**src/rtl/dll_ctrl_pkg.sv**
```systemverilog
// Shared types and constants for the DLL calibration controller.
package dll_ctrl_pkg;

  localparam int ADJ_W               = 8;
  localparam int DEF_RST_CYCLES      = 16;
  localparam int DEF_LOCK_TIMEOUT    = 255;
  localparam int DEF_BLANK_CYCLES    = 2;
  localparam int DEF_MAX_RETRY       = 3;
  // Lock acquisition time of the behavioural DLL after reset release.
  localparam int DLL_LOCK_CYCLES     = 100;

  typedef enum logic [2:0] {
    ST_IDLE      = 3'd0,
    ST_RESET     = 3'd1,
    ST_WAIT_LOCK = 3'd2,
    ST_LOCKED    = 3'd3,
    ST_ERROR     = 3'd4
  } dll_state_e;

  function automatic int max_int(input int a, input int b);
    return (a > b) ? a : b;
  endfunction

endpackage

```
**src/rtl/dll_lock_timer.sv**
```systemverilog
// Up-counter shared by the RESET hold and the WAIT_LOCK supervision window.
// It stops at `limit`; `clear` restarts it from zero on the next edge.
module dll_lock_timer
  import dll_ctrl_pkg::*;
#(
  parameter int CW           = 9,
  parameter int BLANK_CYCLES = DEF_BLANK_CYCLES
) (
  input  logic          clock,
  input  logic          reset_n,
  input  logic          clear,
  input  logic          enable,
  input  logic [CW-1:0] limit,
  output logic [CW-1:0] count,
  output logic          blank_done,
  output logic          limit_hit
);

  assign limit_hit  = (count == limit);
  assign blank_done = (count >= CW'(BLANK_CYCLES));

  // Count up while enabled, holding at the limit until cleared.
  always_ff @(posedge clock or negedge reset_n) begin
    if (!reset_n) begin
      count <= '0;
    end else if (clear) begin
      count <= '0;
    end else if (enable && !limit_hit) begin
      count <= count + 1'b1;
    end
  end

endmodule

```
**src/rtl/dll_cal_ctrl.sv**
```systemverilog
// DLL calibration sequencer: accepts delay configurations, drives the DLL
// through reset and lock acquisition, supervises lock with bounded retries
// and reports status plus a count of unsolicited lock losses.
//
// Handshake: a configuration is taken on any edge where io_cfg_valid and
// io_cfg_ready are both high. io_cfg_ready depends only on state (high in
// IDLE, LOCKED and ERROR), so it never depends on io_cfg_valid.
module dll_cal_ctrl
  import dll_ctrl_pkg::*;
#(
  parameter int RST_CYCLES   = DEF_RST_CYCLES,
  parameter int LOCK_TIMEOUT = DEF_LOCK_TIMEOUT,
  parameter int BLANK_CYCLES = DEF_BLANK_CYCLES,
  parameter int MAX_RETRY    = DEF_MAX_RETRY
) (
  input  logic             clock,
  input  logic             reset_n,
  input  logic             io_cfg_valid,
  output logic             io_cfg_ready,
  input  logic [ADJ_W-1:0] io_cfg_adj,
  input  logic [ADJ_W-1:0] io_cfg_madj,
  output logic             io_dll_reset,
  output logic [ADJ_W-1:0] io_adj,
  output logic [ADJ_W-1:0] io_madj,
  input  logic             io_lock,
  output logic             io_locked,
  output logic             io_busy,
  output logic             io_err,
  output logic [7:0]       io_relock_cnt,
  output logic [2:0]       dbg_state
);

  localparam int CW = $clog2(max_int(RST_CYCLES, LOCK_TIMEOUT)) + 1;
  localparam int RW = max_int(1, $clog2(MAX_RETRY + 1));

  dll_state_e       state, state_nxt;
  logic [RW-1:0]    retry, retry_nxt;
  logic [ADJ_W-1:0] adj_nxt, madj_nxt;
  logic [7:0]       relock_nxt;
  logic             dll_reset_nxt, err_nxt, locked_nxt, busy_nxt;
  logic             accept, cfg_legal;
  logic             timer_clr, timer_en, blank_done, limit_hit;
  logic [CW-1:0]    timer_limit, timer_count;

  assign io_cfg_ready = (state == ST_IDLE) || (state == ST_LOCKED) || (state == ST_ERROR);
  assign accept       = io_cfg_valid && io_cfg_ready;
  assign cfg_legal    = (io_cfg_madj != '0);
  assign dbg_state    = state;
  assign timer_limit  = (state == ST_RESET) ? CW'(RST_CYCLES - 1) : CW'(LOCK_TIMEOUT - 1);

  dll_lock_timer #(
    .CW           (CW),
    .BLANK_CYCLES (BLANK_CYCLES)
  ) u_timer (
    .clock      (clock),
    .reset_n    (reset_n),
    .clear      (timer_clr),
    .enable     (timer_en),
    .limit      (timer_limit),
    .count      (timer_count),
    .blank_done (blank_done),
    .limit_hit  (limit_hit)
  );

  // Next-state and next-output decode; an accepted cfg overrides the state's own action.
  always_comb begin
    state_nxt     = state;
    retry_nxt     = retry;
    adj_nxt       = io_adj;
    madj_nxt      = io_madj;
    relock_nxt    = io_relock_cnt;
    dll_reset_nxt = io_dll_reset;
    err_nxt       = io_err;
    locked_nxt    = 1'b0;
    timer_clr     = 1'b1;
    timer_en      = 1'b0;

    case (state)
      ST_RESET: begin
        dll_reset_nxt = 1'b1;
        timer_clr     = 1'b0;
        timer_en      = 1'b1;
        if (limit_hit) begin
          dll_reset_nxt = 1'b0;
          state_nxt     = ST_WAIT_LOCK;
          timer_clr     = 1'b1;
        end
      end
      ST_WAIT_LOCK: begin
        timer_clr = 1'b0;
        timer_en  = 1'b1;
        // Lock beats a simultaneous timeout; stale lock is ignored during blanking.
        if (blank_done && io_lock) begin
          state_nxt  = ST_LOCKED;
          locked_nxt = 1'b1;
        end else if (limit_hit) begin
          timer_clr     = 1'b1;
          dll_reset_nxt = 1'b1;
          if (retry < RW'(MAX_RETRY)) begin
            retry_nxt = retry + 1'b1;
            state_nxt = ST_RESET;
          end else begin
            state_nxt = ST_ERROR;
            err_nxt   = 1'b1;
          end
        end
      end
      ST_LOCKED: begin
        locked_nxt = io_lock;
        if (!accept && !io_lock) begin
          relock_nxt = (io_relock_cnt == 8'hFF) ? io_relock_cnt : io_relock_cnt + 8'd1;
          retry_nxt  = '0;
          state_nxt  = ST_WAIT_LOCK;
        end
      end
      ST_ERROR: begin
        dll_reset_nxt = 1'b1;
      end
      default: begin
        dll_reset_nxt = 1'b1;
      end
    endcase

    if (accept) begin
      if (!cfg_legal) begin
        state_nxt     = ST_ERROR;
        err_nxt       = 1'b1;
        dll_reset_nxt = 1'b1;
        locked_nxt    = 1'b0;
      end else begin
        err_nxt   = 1'b0;
        retry_nxt = '0;
        if ((state != ST_LOCKED) || (io_cfg_madj != io_madj)) begin
          state_nxt     = ST_RESET;
          adj_nxt       = io_cfg_adj;
          madj_nxt      = io_cfg_madj;
          dll_reset_nxt = 1'b1;
          locked_nxt    = 1'b0;
        end else if (io_cfg_adj != io_adj) begin
          // Same denominator: the DLL retunes in place without a reset.
          state_nxt  = ST_WAIT_LOCK;
          adj_nxt    = io_cfg_adj;
          locked_nxt = 1'b0;
        end
      end
    end

    busy_nxt = (state_nxt == ST_RESET) || (state_nxt == ST_WAIT_LOCK);
  end

  // Register state, DLL controls and status.
  always_ff @(posedge clock or negedge reset_n) begin
    if (!reset_n) begin
      state         <= ST_IDLE;
      retry         <= '0;
      io_dll_reset  <= 1'b1;
      io_adj        <= '0;
      io_madj       <= ADJ_W'(1);
      io_locked     <= 1'b0;
      io_busy       <= 1'b0;
      io_err        <= 1'b0;
      io_relock_cnt <= '0;
    end else begin
      state         <= state_nxt;
      retry         <= retry_nxt;
      io_dll_reset  <= dll_reset_nxt;
      io_adj        <= adj_nxt;
      io_madj       <= madj_nxt;
      io_locked     <= locked_nxt;
      io_busy       <= busy_nxt;
      io_err        <= err_nxt;
      io_relock_cnt <= relock_nxt;
    end
  end

endmodule

```
**config.mk**
```make
export PLATFORM = asap7
export DESIGN_NAME = dll_cal_ctrl
export DESIGN_NICKNAME = d
export VERILOG_FILES = /design/src/rtl/dll_ctrl_pkg.sv /design/src/rtl/dll_lock_timer.sv /design/src/rtl/dll_cal_ctrl.sv
export SDC_FILE = /design/constraint.sdc
export NUM_CORES = 1
export LEC_CHECK = 0
export ABC_AREA = 0
export BUFFER_PORTS_ARGS = -buffer_cell BUFx2_ASAP7_75t_R
export CAP_MARGIN = 20
export CORE_ASPECT_RATIO = 1.25
export CORE_MARGIN = 1
export CORE_UTILIZATION = 58
export CORNER = TC
export CTS_BUF_LIST = BUFx8_ASAP7_75t_R
export DETAILED_ROUTE_END_ITERATION = 16
export PLACE_DENSITY = 0.86
export SLEW_MARGIN = 20
export SYNTH_ARGS = -nofsm -noshare
export SYNTH_HDL_FRONTEND = slang
export SYNTH_HIERARCHICAL = 1
export SYNTH_MINIMUM_KEEP_SIZE = 0
export SYNTH_SLANG_ARGS = --single-unit
```
**constraint.sdc**
```tcl
# times in ps, capacitances in fF
create_clock -name clock -period 600 [get_ports clock]
set_input_delay 120 -clock clock [delete_from_list [all_inputs] [get_ports clock]]
set_output_delay 120 -clock clock [all_outputs]
set_load 0.5 [all_outputs]
```
* Word-level counts from Yosys, hierarchy flattened
Cells that the tools add are included.
** Storage, ports and cells
- Bits in registers :: 42
- Input bits :: 20
- Output and inout port bits :: 32
- Logic and storage cells :: 96
** Cells by class
- Add/subtract/negate cells :: 3
- Order comparisons :: 2
- Equal/unequal tests :: 13
- Muxes and demuxes :: 45
- Bitwise logic cells :: 1
- Reduce and logical (&&, ||, !) cells :: 22
** Operators with widths (count)
- $mux W3 :: 9
- $mux W8 :: 3
- $mux W1 :: 20
- $mux W9 :: 2
- $ne A8 B8 Y1 :: 2
- $mux W2 :: 6
- $add A9 B1 Y9 const B :: 1
- $eq A3 B2 Y1 const B :: 3
- $eq A9 B8 Y1 :: 1
- $ge A9 B2 Y1 const B :: 1
- $pmux W3 S3 :: 1
- $reduce_and A3 Y1 :: 3
- $add A8 B1 Y8 const B :: 1
- $eq A8 B8 Y1 const B :: 1
- $reduce_bool A2 Y1 :: 4
- $reduce_bool A8 Y1 :: 1
- $eq A3 B1 Y1 const B :: 2
- $logic_and A1 B1 Y1 :: 4
- $logic_or A1 B1 Y1 :: 4
- $ne A2 B2 Y1 const B :: 2
- $pmux W1 S2 :: 2
- $pmux W2 S2 :: 1
- $reduce_and A4 Y1 :: 1
- $eq A3 B3 Y1 const B :: 1
- 8 further kinds :: 10

* Logic depth before layout (Yosys ltp)
Gate-level depths: netlist of run 1.
- Word-level depth :: 14
- Gate-level depth with buffers :: 16
- Depth with buffers taken out :: 14

* Modules after synthesis
Netlist of run 1, hierarchy kept.
** Modules (own cells, without submodules)
- dll_cal_ctrl :: instances 1, cells an instance 208, area each 28.825 µm², seq. area each 12.510 µm²
- dll_lock_timer :: instances 1, cells an instance 69, area each 9.739 µm², seq. area each 3.412 µm²

* Least setup slack after synthesis of run 1
Ideal clock, no wire load.
- Path type :: register -> register
- From :: register state[0], in the netlist dbg_state[0]
- To :: register io_busy
- Setup time :: 18.7 ps
- Arrival time :: 484.2 ps
- Required time :: 581.3 ps
- Setup slack :: 97.1 ps
- Stages on the path, launching flop included :: 17
- Buffers on the path :: 2
- Period minus slack after synthesis :: 502.9 ps
- Cell sequence :: DFFASRHQNx1 BUFx3 INVx2 AND3x1 BUFx2 INVx1 XNOR2x1 OR4x1 OR3x2 INVx6 INVx1 OR5x1 OA211x2 AOI22x1 AO21x2 XOR2x2 AND2x2
** On the way
- Elaborated cells between the ends (all ways) :: 26
- Classes of those cells :: eq/ne (8); mux (10); reduce/logical (8)
** RTL lines
- from (decl) :: line dll_cal_ctrl.sv:36 : dll_state_e state, state_nxt;
- from (signal assigned) :: line dll_cal_ctrl.sv:164 : state <= state_nxt;
- $eq A3 B1 Y1 (*) :: line dll_cal_ctrl.sv:49 : assign timer_limit = (state == ST_RESET) ? CW'(RST_CYCLES - 1) : CW'(LOCK_TIMEOUT - 1);
- $mux W8 (*) :: line dll_cal_ctrl.sv:49
- via timer_limit[0] :: line dll_cal_ctrl.sv:43 : logic [CW-1:0] timer_limit, timer_count;
- $eq A9 B8 Y1 (*) :: line dll_lock_timer.sv:19 : assign limit_hit = (count == limit);
- via limit_hit :: line dll_cal_ctrl.sv:42 : logic timer_clr, timer_en, blank_done, limit_hit;
- $mux W3 :: line dll_cal_ctrl.sv:96 : end else if (limit_hit) begin
- $mux W3 :: line dll_cal_ctrl.sv:93 : if (blank_done && io_lock) begin
- $pmux W3 S3 (*) :: line dll_cal_ctrl.sv:78 : case (state)
- $mux W3 :: line dll_cal_ctrl.sv:139 : end else if (io_cfg_adj != io_adj) begin
- $mux W3 :: line dll_cal_ctrl.sv:133 : if ((state != ST_LOCKED) || (io_cfg_madj != io_madj)) begin
- $mux W3 :: line dll_cal_ctrl.sv:125 : if (!cfg_legal) begin
- $mux W3 (*) :: line dll_cal_ctrl.sv:124 : if (accept) begin
- via state_nxt[0] :: line dll_cal_ctrl.sv:36
- $eq A3 B1 Y1 / $eq A3 B2 Y1 (equally long branches) :: line dll_cal_ctrl.sv:148 : busy_nxt = (state_nxt == ST_RESET) || (state_nxt == ST_WAIT_LOCK);
- $logic_or A1 B1 Y1 (*) :: line dll_cal_ctrl.sv:148
- via busy_nxt :: line dll_cal_ctrl.sv:40 : logic dll_reset_nxt, err_nxt, locked_nxt, busy_nxt;
- to (signal assigned) :: line dll_cal_ctrl.sv:170 : io_busy <= busy_nxt;
- to (decl) :: line dll_cal_ctrl.sv:27 : output logic io_busy,
Mark *: on every way through the listed nets, which the timed path passes. The rest lies on a longest branch.
A chain may end at the register's enable or synchronous reset.

* Worst setup path after layout of run 1
Same ends and word-level chain as after synthesis.

==> metrics.txt, run 1 <==
clock tree from TritonCTS=done; DR iter-0 viols=67; reg2reg start=dbg_state[0]; crit end category=register; cell count after synthesis=about 280; Root Buffer=BUFx8; starting density of the core=roughly three fifths; Global Route Usage Sum=between 8 and 9%; final hold vios=0; Max-slew headroom=between 40% and 50%; max cap viols=0; vias in the first global route=around 2,700; # rows=33; Worst-Skew Late Latency=between 40 and 50 ps; CTS buffer count=5; crit share post-route=about nine tenths; min Tclk post-route=between 500 and 600 ps; Final Cell Area=roughly 47 sq um; Syn Area/Cell=0.140 sq um; GRT overflow=0; detailed placer's ending HPWL=about 550 um; hold path startpoint=io_err; Crit path top cell by count=INVx1; DP Area=45.5 sq um; Final nets=about 390; die width=slightly above 9 um; status=complete, no violations; Max Clock Freq=between 1.5 and 2 GHz; WHS=roughly 59 ps; CTS resizes=0; ANT cells=0; Critical-path top delay cell=DFFASRHQNx1; WL/cell=between 1.5 and 2 um; via count=~2,700; CTS H-tree depth=2; R2R cell count=14; GP Congestion=about 0.56; buffers and inverters on the worst path=4; core area=approximately 64 sq um; largest stage delay on the critical path=~85 ps; Synth Cell Area=38.5 sq um; Routed WL=between 600 and 700 um; largest net degree at the start of global routing=43; setup bufs post-CTS=0; Pins Over Slew Limit=0; TNS Setup=0 ps; post-route DRC violation count=0; Pwr Density=about 8400 mW/mm^2; first-pass GRT wire length=about 1200 um; crit-path cells=INVx2 > AND3x1 > INVx1 > XNOR2x1 > OR4x1 > OR3x2 > INVx6 > INVx1 > OR5x1 > OA211x2 > AOI22x1 > AO21x2 > XOR2x2 > AND2x2; CTS hold repair buffers=0; WHS Path Cells=1; post-route ant nets=0; worst r2r dst=io_busy; worst-margin pin slew=between 150 and 200 ps; fraction of layout cells with a size suffix above 1=38.2%; IO Count=between 50 and 60; Worst-path clk slew=16 ps; Area growth syn-to-layout=21.3%; Hold Crit Class=reg -> reg; final setup violating endpoints=0; Die Height=between 10 and 15 um; crit start category=register; die area=103 sq um; r2r setup slk=58 ps; leakage=around 32 nW; WS Path Type=reg -> reg; Max FO, Critical Path=13; CP required=between 600 and 700 ps; Worst VDD drop=a little over 2 mV; Crit path max-delay family=simple AND/OR/NAND/NOR gates; drt first pass iters=3; Critical Path AT=about 570 ps; RSZ-0062 raised after global routing=false; port bufs=51; drt via density=6.13; Layout Skew=approximately 2.5 ps; Worst Hold End=io_err; warnings from Yosys=33; clock tree buffer depth=2; Filler cells=about 330; clock sinks=42
metrics by stage:
stage | total power, mW | cells | setup WS (ps) | util, %
floorplan | 0.291 | 318 | 97.1 | -
global placement | 0.329 | 430 | 73.8 | 70.6
detailed placement | 0.332 | 430 | 66.7 | 70.6
CTS | 0.394 | 438 | 60.9 | 72.4
global route | 0.407 | 438 | 42.7 | 72.4
finish | 0.393 | 438 | 58.5 | 72.4
worst max-delay path by stage:
stage	start	end	slack [ps]	cells after the start
floorplan	dbg_state[0]	io_busy	97	16
global placement	dbg_state[0]	io_busy	74	14
detailed placement	dbg_state[0]	io_busy	67	14
CTS	dbg_state[0]	io_busy	61	14
global route	dbg_state[0]	io_busy	43	14
finish	dbg_state[0]	io_busy	58	14
sequential cells by signal, indices dropped and copies added, names as in the netlist:
register,flops
io_locked,1
io_madj,8
u_timer/count,9
io_err,1
retry,2
io_adj,8
dbg_state,3
io_busy,1
io_relock_cnt,8
io_dll_reset,1
where the power goes:
part / total, mW / internal [mW] / switching [mW]
registers: 0.131 / 0.106 / 0.0254
logic: 0.199 / 0.109 / 0.0899
clock network: 0.0618 / 0.0347 / 0.0272
cell usage in the layout (no fill, tap or decap), types with 2 or more instances in the layout:
cell type    count
OA211x2          5
AND2x2          14
OA21x2          19
AOI21x1          4
INVx2            3
XNOR2x2         14
DFFASRHQNx1     42
OR5x1            2
BUFx8            6
OAI21x1          5
AO21x1          12
OR4x1           12
NOR2x1           5
OR4x2            2
XOR2x2          12
OR3x1           12
AO221x1          2
INVx1           53
AND4x1           2
NAND2x1         14
AOI211x1         3
XNOR2x1          5
AO31x2           2
AND3x1           7
AND3x2           2
OR2x2            5
TIEHIx1         45
BUFx2           51
AND5x1           2
layer usage:
layer  GRT usage (%)  routed length [um]  up-vias  part of all wire (%)
M1                 -                   -     1042                     -
M2              16.2                 211     1454                    31
M3              20.0                 388      156                    57
M4              3.01                  58       34                   8.5
M5              2.76                  27        0                   3.9
M6                 0                   0        0                     0
M7                 0                   0        -                     0
area by class of cell:
cell class	count	area, sq um	area share, %
Inverter	56	2.61	5.59
Tap cell	66	1.92	4.12
Timing Repair Buffer	52	3.81	8.15
Multi-Input combinational cell	168	19.2	41.2
Tie cell	46	2.01	4.31
Clock inverter	2	0.102	0.219
Sequential cell	42	15.9	34.1
Clock buffer	6	1.05	2.25
Power figures use the tool's default switching activity.
==> inputs of run 2 (changes only) <==
--- a/config.mk
+++ b/config.mk
@@ -10,11 +10,10 @@
 export CAP_MARGIN = 20
 export CORE_ASPECT_RATIO = 1.25
 export CORE_MARGIN = 1
-export CORE_UTILIZATION = 58
+export CORE_UTILIZATION = 57
 export CORNER = TC
-export CTS_BUF_LIST = BUFx8_ASAP7_75t_R
 export DETAILED_ROUTE_END_ITERATION = 16
-export PLACE_DENSITY = 0.86
+export PLACE_DENSITY = 0.85
 export SLEW_MARGIN = 20
 export SYNTH_ARGS = -nofsm -noshare
 export SYNTH_HDL_FRONTEND = slang
==> run 2 against run 1 <==
Worst setup slack got worse by 8.3 ps. Via count rose by 0.41%. Critical path depth did not move. Count of clock-buffer cells in the layout rose by 1. Die area rose by 1.4%. Routed wire length rose by 1.5%. Non-clock buffer count did not move. Global-route usage fell by 0.063 points. Sequential power barely moved. Highest routed layer unchanged.
==> metrics.txt, run 2 (synthesis gave the netlist of run 1 again) <==
TNS Setup=0 ps (unchanged); Pins Over Slew Limit=0 (unchanged); reg2reg start=dbg_state[0]; dpl ws=60.7 ps (-5.98 ps); wire length on M3=376 um (-3.1%); Largest register FFs=9 (unchanged); Critical Path AT=590 ps (+18 ps); worst r2r dst=io_busy; max cap viols=0 (unchanged); status=complete, no violations; final design utilization=71.4% (-1.0 points); GP Congestion=0.586 (+5.4%); CP required=641 ps (+10 ps); setup bufs post-CTS=0 (unchanged); WHS Path Cells=1 (unchanged); Worst VDD drop=1.72 mV (-17%); Hold Crit Class=reg -> reg; CTS resizes=0 (unchanged); DR iter-0 viols=54 (-19%); Final Cell Area=46.4 sq um (-0.66%); Routed WL=696 um (+1.5%); drt first pass iters=4 (+1); drt via density=6.16 (+0.41%); fraction of layout cells with a size suffix above 1=38.4% (+0.27 points); Max Clock Freq=1.82 GHz (-1.5%); RSZ-0062 raised after global routing=false; Filler cells=348 (+4.5%); Reg power frac=34.3% (+0.8 points); crit start category=register; DP Area=45.5 sq um (unchanged); via count=2,697 (+0.41%); first-pass GRT wire length=1170 um (-0.43%); crit share post-route=91.6% (+1.4 points); starting density of the core=59.2% (-0.44 points); core area=65.0 sq um (+0.75%); M4 Wirelength=75 um (+29%); Worst-Skew Late Latency=56 ps (+8 ps); clock tree buffer depth=2 (unchanged); Max-slew headroom=40.3% (+0.22 points); GRT overflow=0 (unchanged); Reg with most FFs=u_timer/count; CTS hold repair buffers=0 (unchanged); Gate power share=52.5% (+1.7 points); largest net degree at the start of global routing=43 (unchanged); Root Buffer=BUFx2; Die Height=11.2 um (+0.72%); r2r setup slk=50 ps (-8 ps); crit end category=register; Worst-path clk slew=37 ps (+21 ps); Area growth syn-to-layout=20.5%; min Tclk post-route=550 ps (+8.29 ps); most frequent cells in the layout=BUFx2, INVx1, TIEHIx1; R2R cell count=14 (unchanged); P_sw=0.144 mW (+1.0%); hold path startpoint=io_err; commonest non-fill, non-tap cell in the layout=BUFx2; detailed placer's ending HPWL=561 um (+2.8%); Max FO, Critical Path=13 (unchanged); IO Count=52 (unchanged); die area=105 sq um (+1.4%); clock tree from TritonCTS=done; worst-margin pin slew=191 ps (-0.715 ps); Sw Ratio=37.7% (+1.4 points); Final nets=391 (unchanged); CTS buffer count=5 (unchanged); Global Route Usage Sum=8.61% (-0.063 points); final setup violating endpoints=0 (unchanged); Power Internal=0.238 mW (-5.0%); ANT cells=0 (unchanged); final hold vios=0 (unchanged); leakage=31.8 nW (-1.5%); # rows=33 (unchanged); die width=9.35 um (+0.69%); WL/cell=1.59 um (+1.5%); post-route ant nets=0 (unchanged); CTS H-tree depth=2 (unchanged); WS Path Type=reg -> reg; vias in the first global route=2,704 (-0.73%); M2 WL=214 um (+1.4%); post-route DRC violation count=0 (unchanged); clock network power share=13.2% (-2.6 points); port bufs=51 (unchanged); Pwr Density=8230 mW/mm^2 (-2.2%); PnR worst setup slack=50.2 ps (-8.29 ps); Worst Hold End=io_err; Layout Skew=5.67 ps (+3.18 ps); clock sinks=42 (unchanged)
[run 2: changes by cell type in the layout (fill, tap and decap cells not counted)]
| cell | previous run | this run |
|---|---|---|
| BUFx10 | 0 | 2 |
| BUFx2 | 51 | 56 |
| BUFx8 | 6 | 0 |
| INVx1 | 53 | 52 |
| INVx2 | 3 | 2 |
| INVx3 | 0 | 1 |
[run 2: worst max path at each step]
stage / from / to / slack (ps) / cells after the start
finish: dbg_state[0] / io_busy / 50 / 14
global route: dbg_state[0] / io_busy / 36 / 14
CTS: dbg_state[0] / io_busy / 53 / 14
detailed placement: dbg_state[0] / io_busy / 61 / 14
global placement: dbg_state[0] / io_busy / 73 / 14
floorplan: dbg_state[0] / io_busy / 97 / 16
[run 2: power by group through the flow]
stage	clock network, mW	logic (mW)	registers [mW]
global placement	0	0.197	0.132
floorplan	0	0.166	0.126
finish	0.0504	0.200	0.131
CTS	0.0510	0.201	0.130
global route	0.0531	0.210	0.133
detailed placement	0	0.201	0.133
[run 2: cell type report]
| type | count | area, sq um | area share [%] |
|---|---|---|---|
| Multi-Input combinational cell | 168 | 19.2 | 41.5 |
| Sequential cell | 42 | 15.9 | 34.3 |
| Timing Repair Buffer | 52 | 3.81 | 8.21 |
| Inverter | 56 | 2.61 | 5.63 |
| Tie cell | 46 | 2.01 | 4.34 |
| Tap cell | 66 | 1.92 | 4.15 |
| Clock buffer | 7 | 0.773 | 1.67 |
| Clock inverter | 1 | 0.0729 | 0.157 |
[run 2: routing by layer]
metal  part of all wire (%)  track usage, %  vias up
M1                        -               -     1043
M2                       31            16.4     1438
M3                       54            19.1      180
M4                       11            3.52       36
M5                      4.3            2.95        0
M6                        0               0        0
M7                        0               0        -
[run 2: through the flow]
| stage | std cells | hold slack, ps | power (mW) |
|---|---|---|---|
| final | 438 | 58.1 | 0.381 |
| after global routing | 438 | 60.6 | 0.396 |
| after CTS | 438 | 57.4 | 0.383 |
| after detailed placement | 430 | 59.9 | 0.334 |
| after global placement | 430 | 58.7 | 0.329 |
| after floorplan | 318 | 56.1 | 0.291 |
[run 2: worst max-delay path: stages, from the launching register on]
cell,delay [ps]
DFFASRHQNx1,91
INVx2,29
AND3x1,46
INVx1,34
XNOR2x1,30
OR4x1,44
OR3x2,51
INVx6,18
INVx1,20
OR5x1,47
OA211x2,40
AOI22x1,14
AO21x2,25
XOR2x2,23
AND2x2,19
==> inputs of run 3 (changes only) <==
--- a/config.mk
+++ b/config.mk
@@ -13,7 +13,7 @@
 export CORE_UTILIZATION = 57
 export CORNER = TC
 export DETAILED_ROUTE_END_ITERATION = 16
-export PLACE_DENSITY = 0.85
+export PLACE_DENSITY = 0.83
 export SLEW_MARGIN = 20
 export SYNTH_ARGS = -nofsm -noshare
 export SYNTH_HDL_FRONTEND = slang
==> run 3 against run 2 <==
Flip-flop and latch count stayed put. Sequential share of layout area is 0.18 points higher. Global-route usage is 0.25 points lower. Largest power group unchanged.
==> metrics.txt, run 3 (synthesis gave the netlist of run 1 again) <==
Worst-path clk slew=40 ps (+3 ps); Area growth syn-to-layout=19.9%; DR iter-0 viols=26 (-52%); Die Height=11.2 um (unchanged); fraction of layout cells with a size suffix above 1=38.4% (unchanged); clock tree from TritonCTS=done; # rows=33 (unchanged); crit share post-route=90.8% (-0.83 points); M4 Wirelength=69 um (-8.0%); Max FO, Critical Path=13 (unchanged); GP Congestion=0.566 (-3.3%); first-pass GRT wire length=1140 um (-2.6%); Reg with most FFs=u_timer/count; WS Path Type=reg -> reg; Largest register FFs=9 (unchanged); port bufs=51 (unchanged); crit end category=register; wire length on M3=360 um (-4.3%); Final nets=391 (unchanged); clock tree buffer depth=2 (unchanged); leakage=31.3 nW (-1.4%); die area=105 sq um (unchanged); r2r setup slk=55 ps (+5 ps); DP Area=45.5 sq um (unchanged); CP required=639 ps (about the same); Pins Over Slew Limit=0 (unchanged); Routed WL=675 um (-3.0%); most frequent cells in the layout=BUFx2, INVx1, TIEHIx1; reg2reg start=dbg_state[0]; Global Route Usage Sum=8.36% (-0.25 points); core area=65.0 sq um (unchanged); drt first pass iters=4 (unchanged); CTS resizes=0 (unchanged); M2 WL=211 um (-1.4%); GRT overflow=0 (unchanged); placed instance count=430 (unchanged); CTS buffer count=5 (unchanged); die width=9.35 um (unchanged); crit start category=register; Hold Crit Class=reg -> reg; Root Buffer=BUFx2; WL/cell=1.54 um (-3.0%); clock sinks=42 (unchanged); CTS H-tree depth=2 (unchanged); starting density of the core=59.2% (unchanged); worst-margin pin slew=185 ps (-6.14 ps); Layout Skew=5.59 ps (-0.0830 ps); largest net degree at the start of global routing=43 (unchanged); post-route ant nets=0 (unchanged); max cap viols=0 (unchanged); Filler cells=362 (+4.0%); Max-slew headroom=42.2% (+1.9 points); Final Cell Area=46.1 sq um (-0.53%); min Tclk post-route=545 ps (-4.97 ps); drt via density=6.20 (+0.70%); Worst Setup EP=io_busy; ANT cells=0 (unchanged); post-route DRC violation count=0 (unchanged); TNS Setup=0 ps (unchanged); non-filler instance count after layout=438 (unchanged); IO Count=52 (unchanged); vias in the first global route=2,653 (-1.9%); Max Clock Freq=1.84 GHz (+0.91%); status=complete, no violations; via count=2,716 (+0.70%); detailed placer's ending HPWL=539 um (-3.9%); commonest non-fill, non-tap cell in the layout=BUFx2; Worst VDD drop=2.17 mV (+26%); R2R cell count=14 (unchanged); Critical Path AT=584 ps (-6 ps); CTS hold repair buffers=0 (unchanged); final setup violating endpoints=0 (unchanged); setup bufs post-CTS=0 (unchanged); final hold vios=0 (unchanged); Pwr Density=7990 mW/mm^2 (-2.9%); RSZ-0062 raised after global routing=false; worst r2r dst=io_busy; Worst-Skew Late Latency=55 ps (about the same); CP startpoint=dbg_state[0]
run 3: how the worst min path moves through the flow:
| stage | startpoint | endpoint | slack [ps] | depth (start not counted) |
|---|---|---|---|---|
| after global placement | io_err | io_err | 59 | 1 |
| final | io_err | io_err | 56 | 1 |
| after detailed placement | io_err | io_err | 59 | 1 |
| after floorplan | io_err | io_err | 56 | 1 |
| after CTS | io_err | io_err | 56 | 1 |
| after global routing | io_err | io_err | 59 | 1 |
run 3: worst max-delay path: stages, from the launching register on:
cell	delay, ps
DFFASRHQNx1	91
INVx2	29
AND3x1	45
INVx1	33
XNOR2x1	29
OR4x1	44
OR3x2	50
INVx6	18
INVx1	20
OR5x1	47
OA211x2	40
AOI22x1	14
AO21x2	25
XOR2x2	23
AND2x2	19
run 3: through the flow:
stage | utilization (%) | hold slack [ps] | setup WS, ps | power (mW)
CTS | 71.0 | 56.5 | 57.6 | 0.370
finish | 71.0 | 56.1 | 55.2 | 0.368
floorplan | - | 56.1 | 97.1 | 0.291
global route | 71.0 | 59.4 | 38.1 | 0.384
global placement | 70.1 | 58.7 | 72.8 | 0.330
detailed placement | 70.1 | 59.2 | 66.7 | 0.332
run 3: per-layer routing:
layer  share of wire (%)  GRT usage [%]
M5                   5.0           3.11
M6                     0              0
M4                    10           3.21
M3                    53           18.3
M7                     0              0
M2                    31           16.2
run 3: area by class of cell:
cell class                 count  area [sq um]  area share, %
tie                           46          2.01           4.36
clock buffer                   6         0.437          0.948
multi-input combinational    168          19.2           41.7
inverter                      56          2.61           5.66
timing repair buffer          52          3.81           8.25
tap                           66          1.92           4.17
clock inverter                 2         0.160          0.348
sequential                    42          15.9           34.5
run 3: power breakdown:
group / switching [mW] / leakage, nW / internal (mW)
Combinational: 0.0897 / 23.7 / 0.109
Clock: 0.0275 / 0.588 / 0.0117
Sequential: 0.0251 / 7.07 / 0.105
Total: 0.142 / 31.3 / 0.226
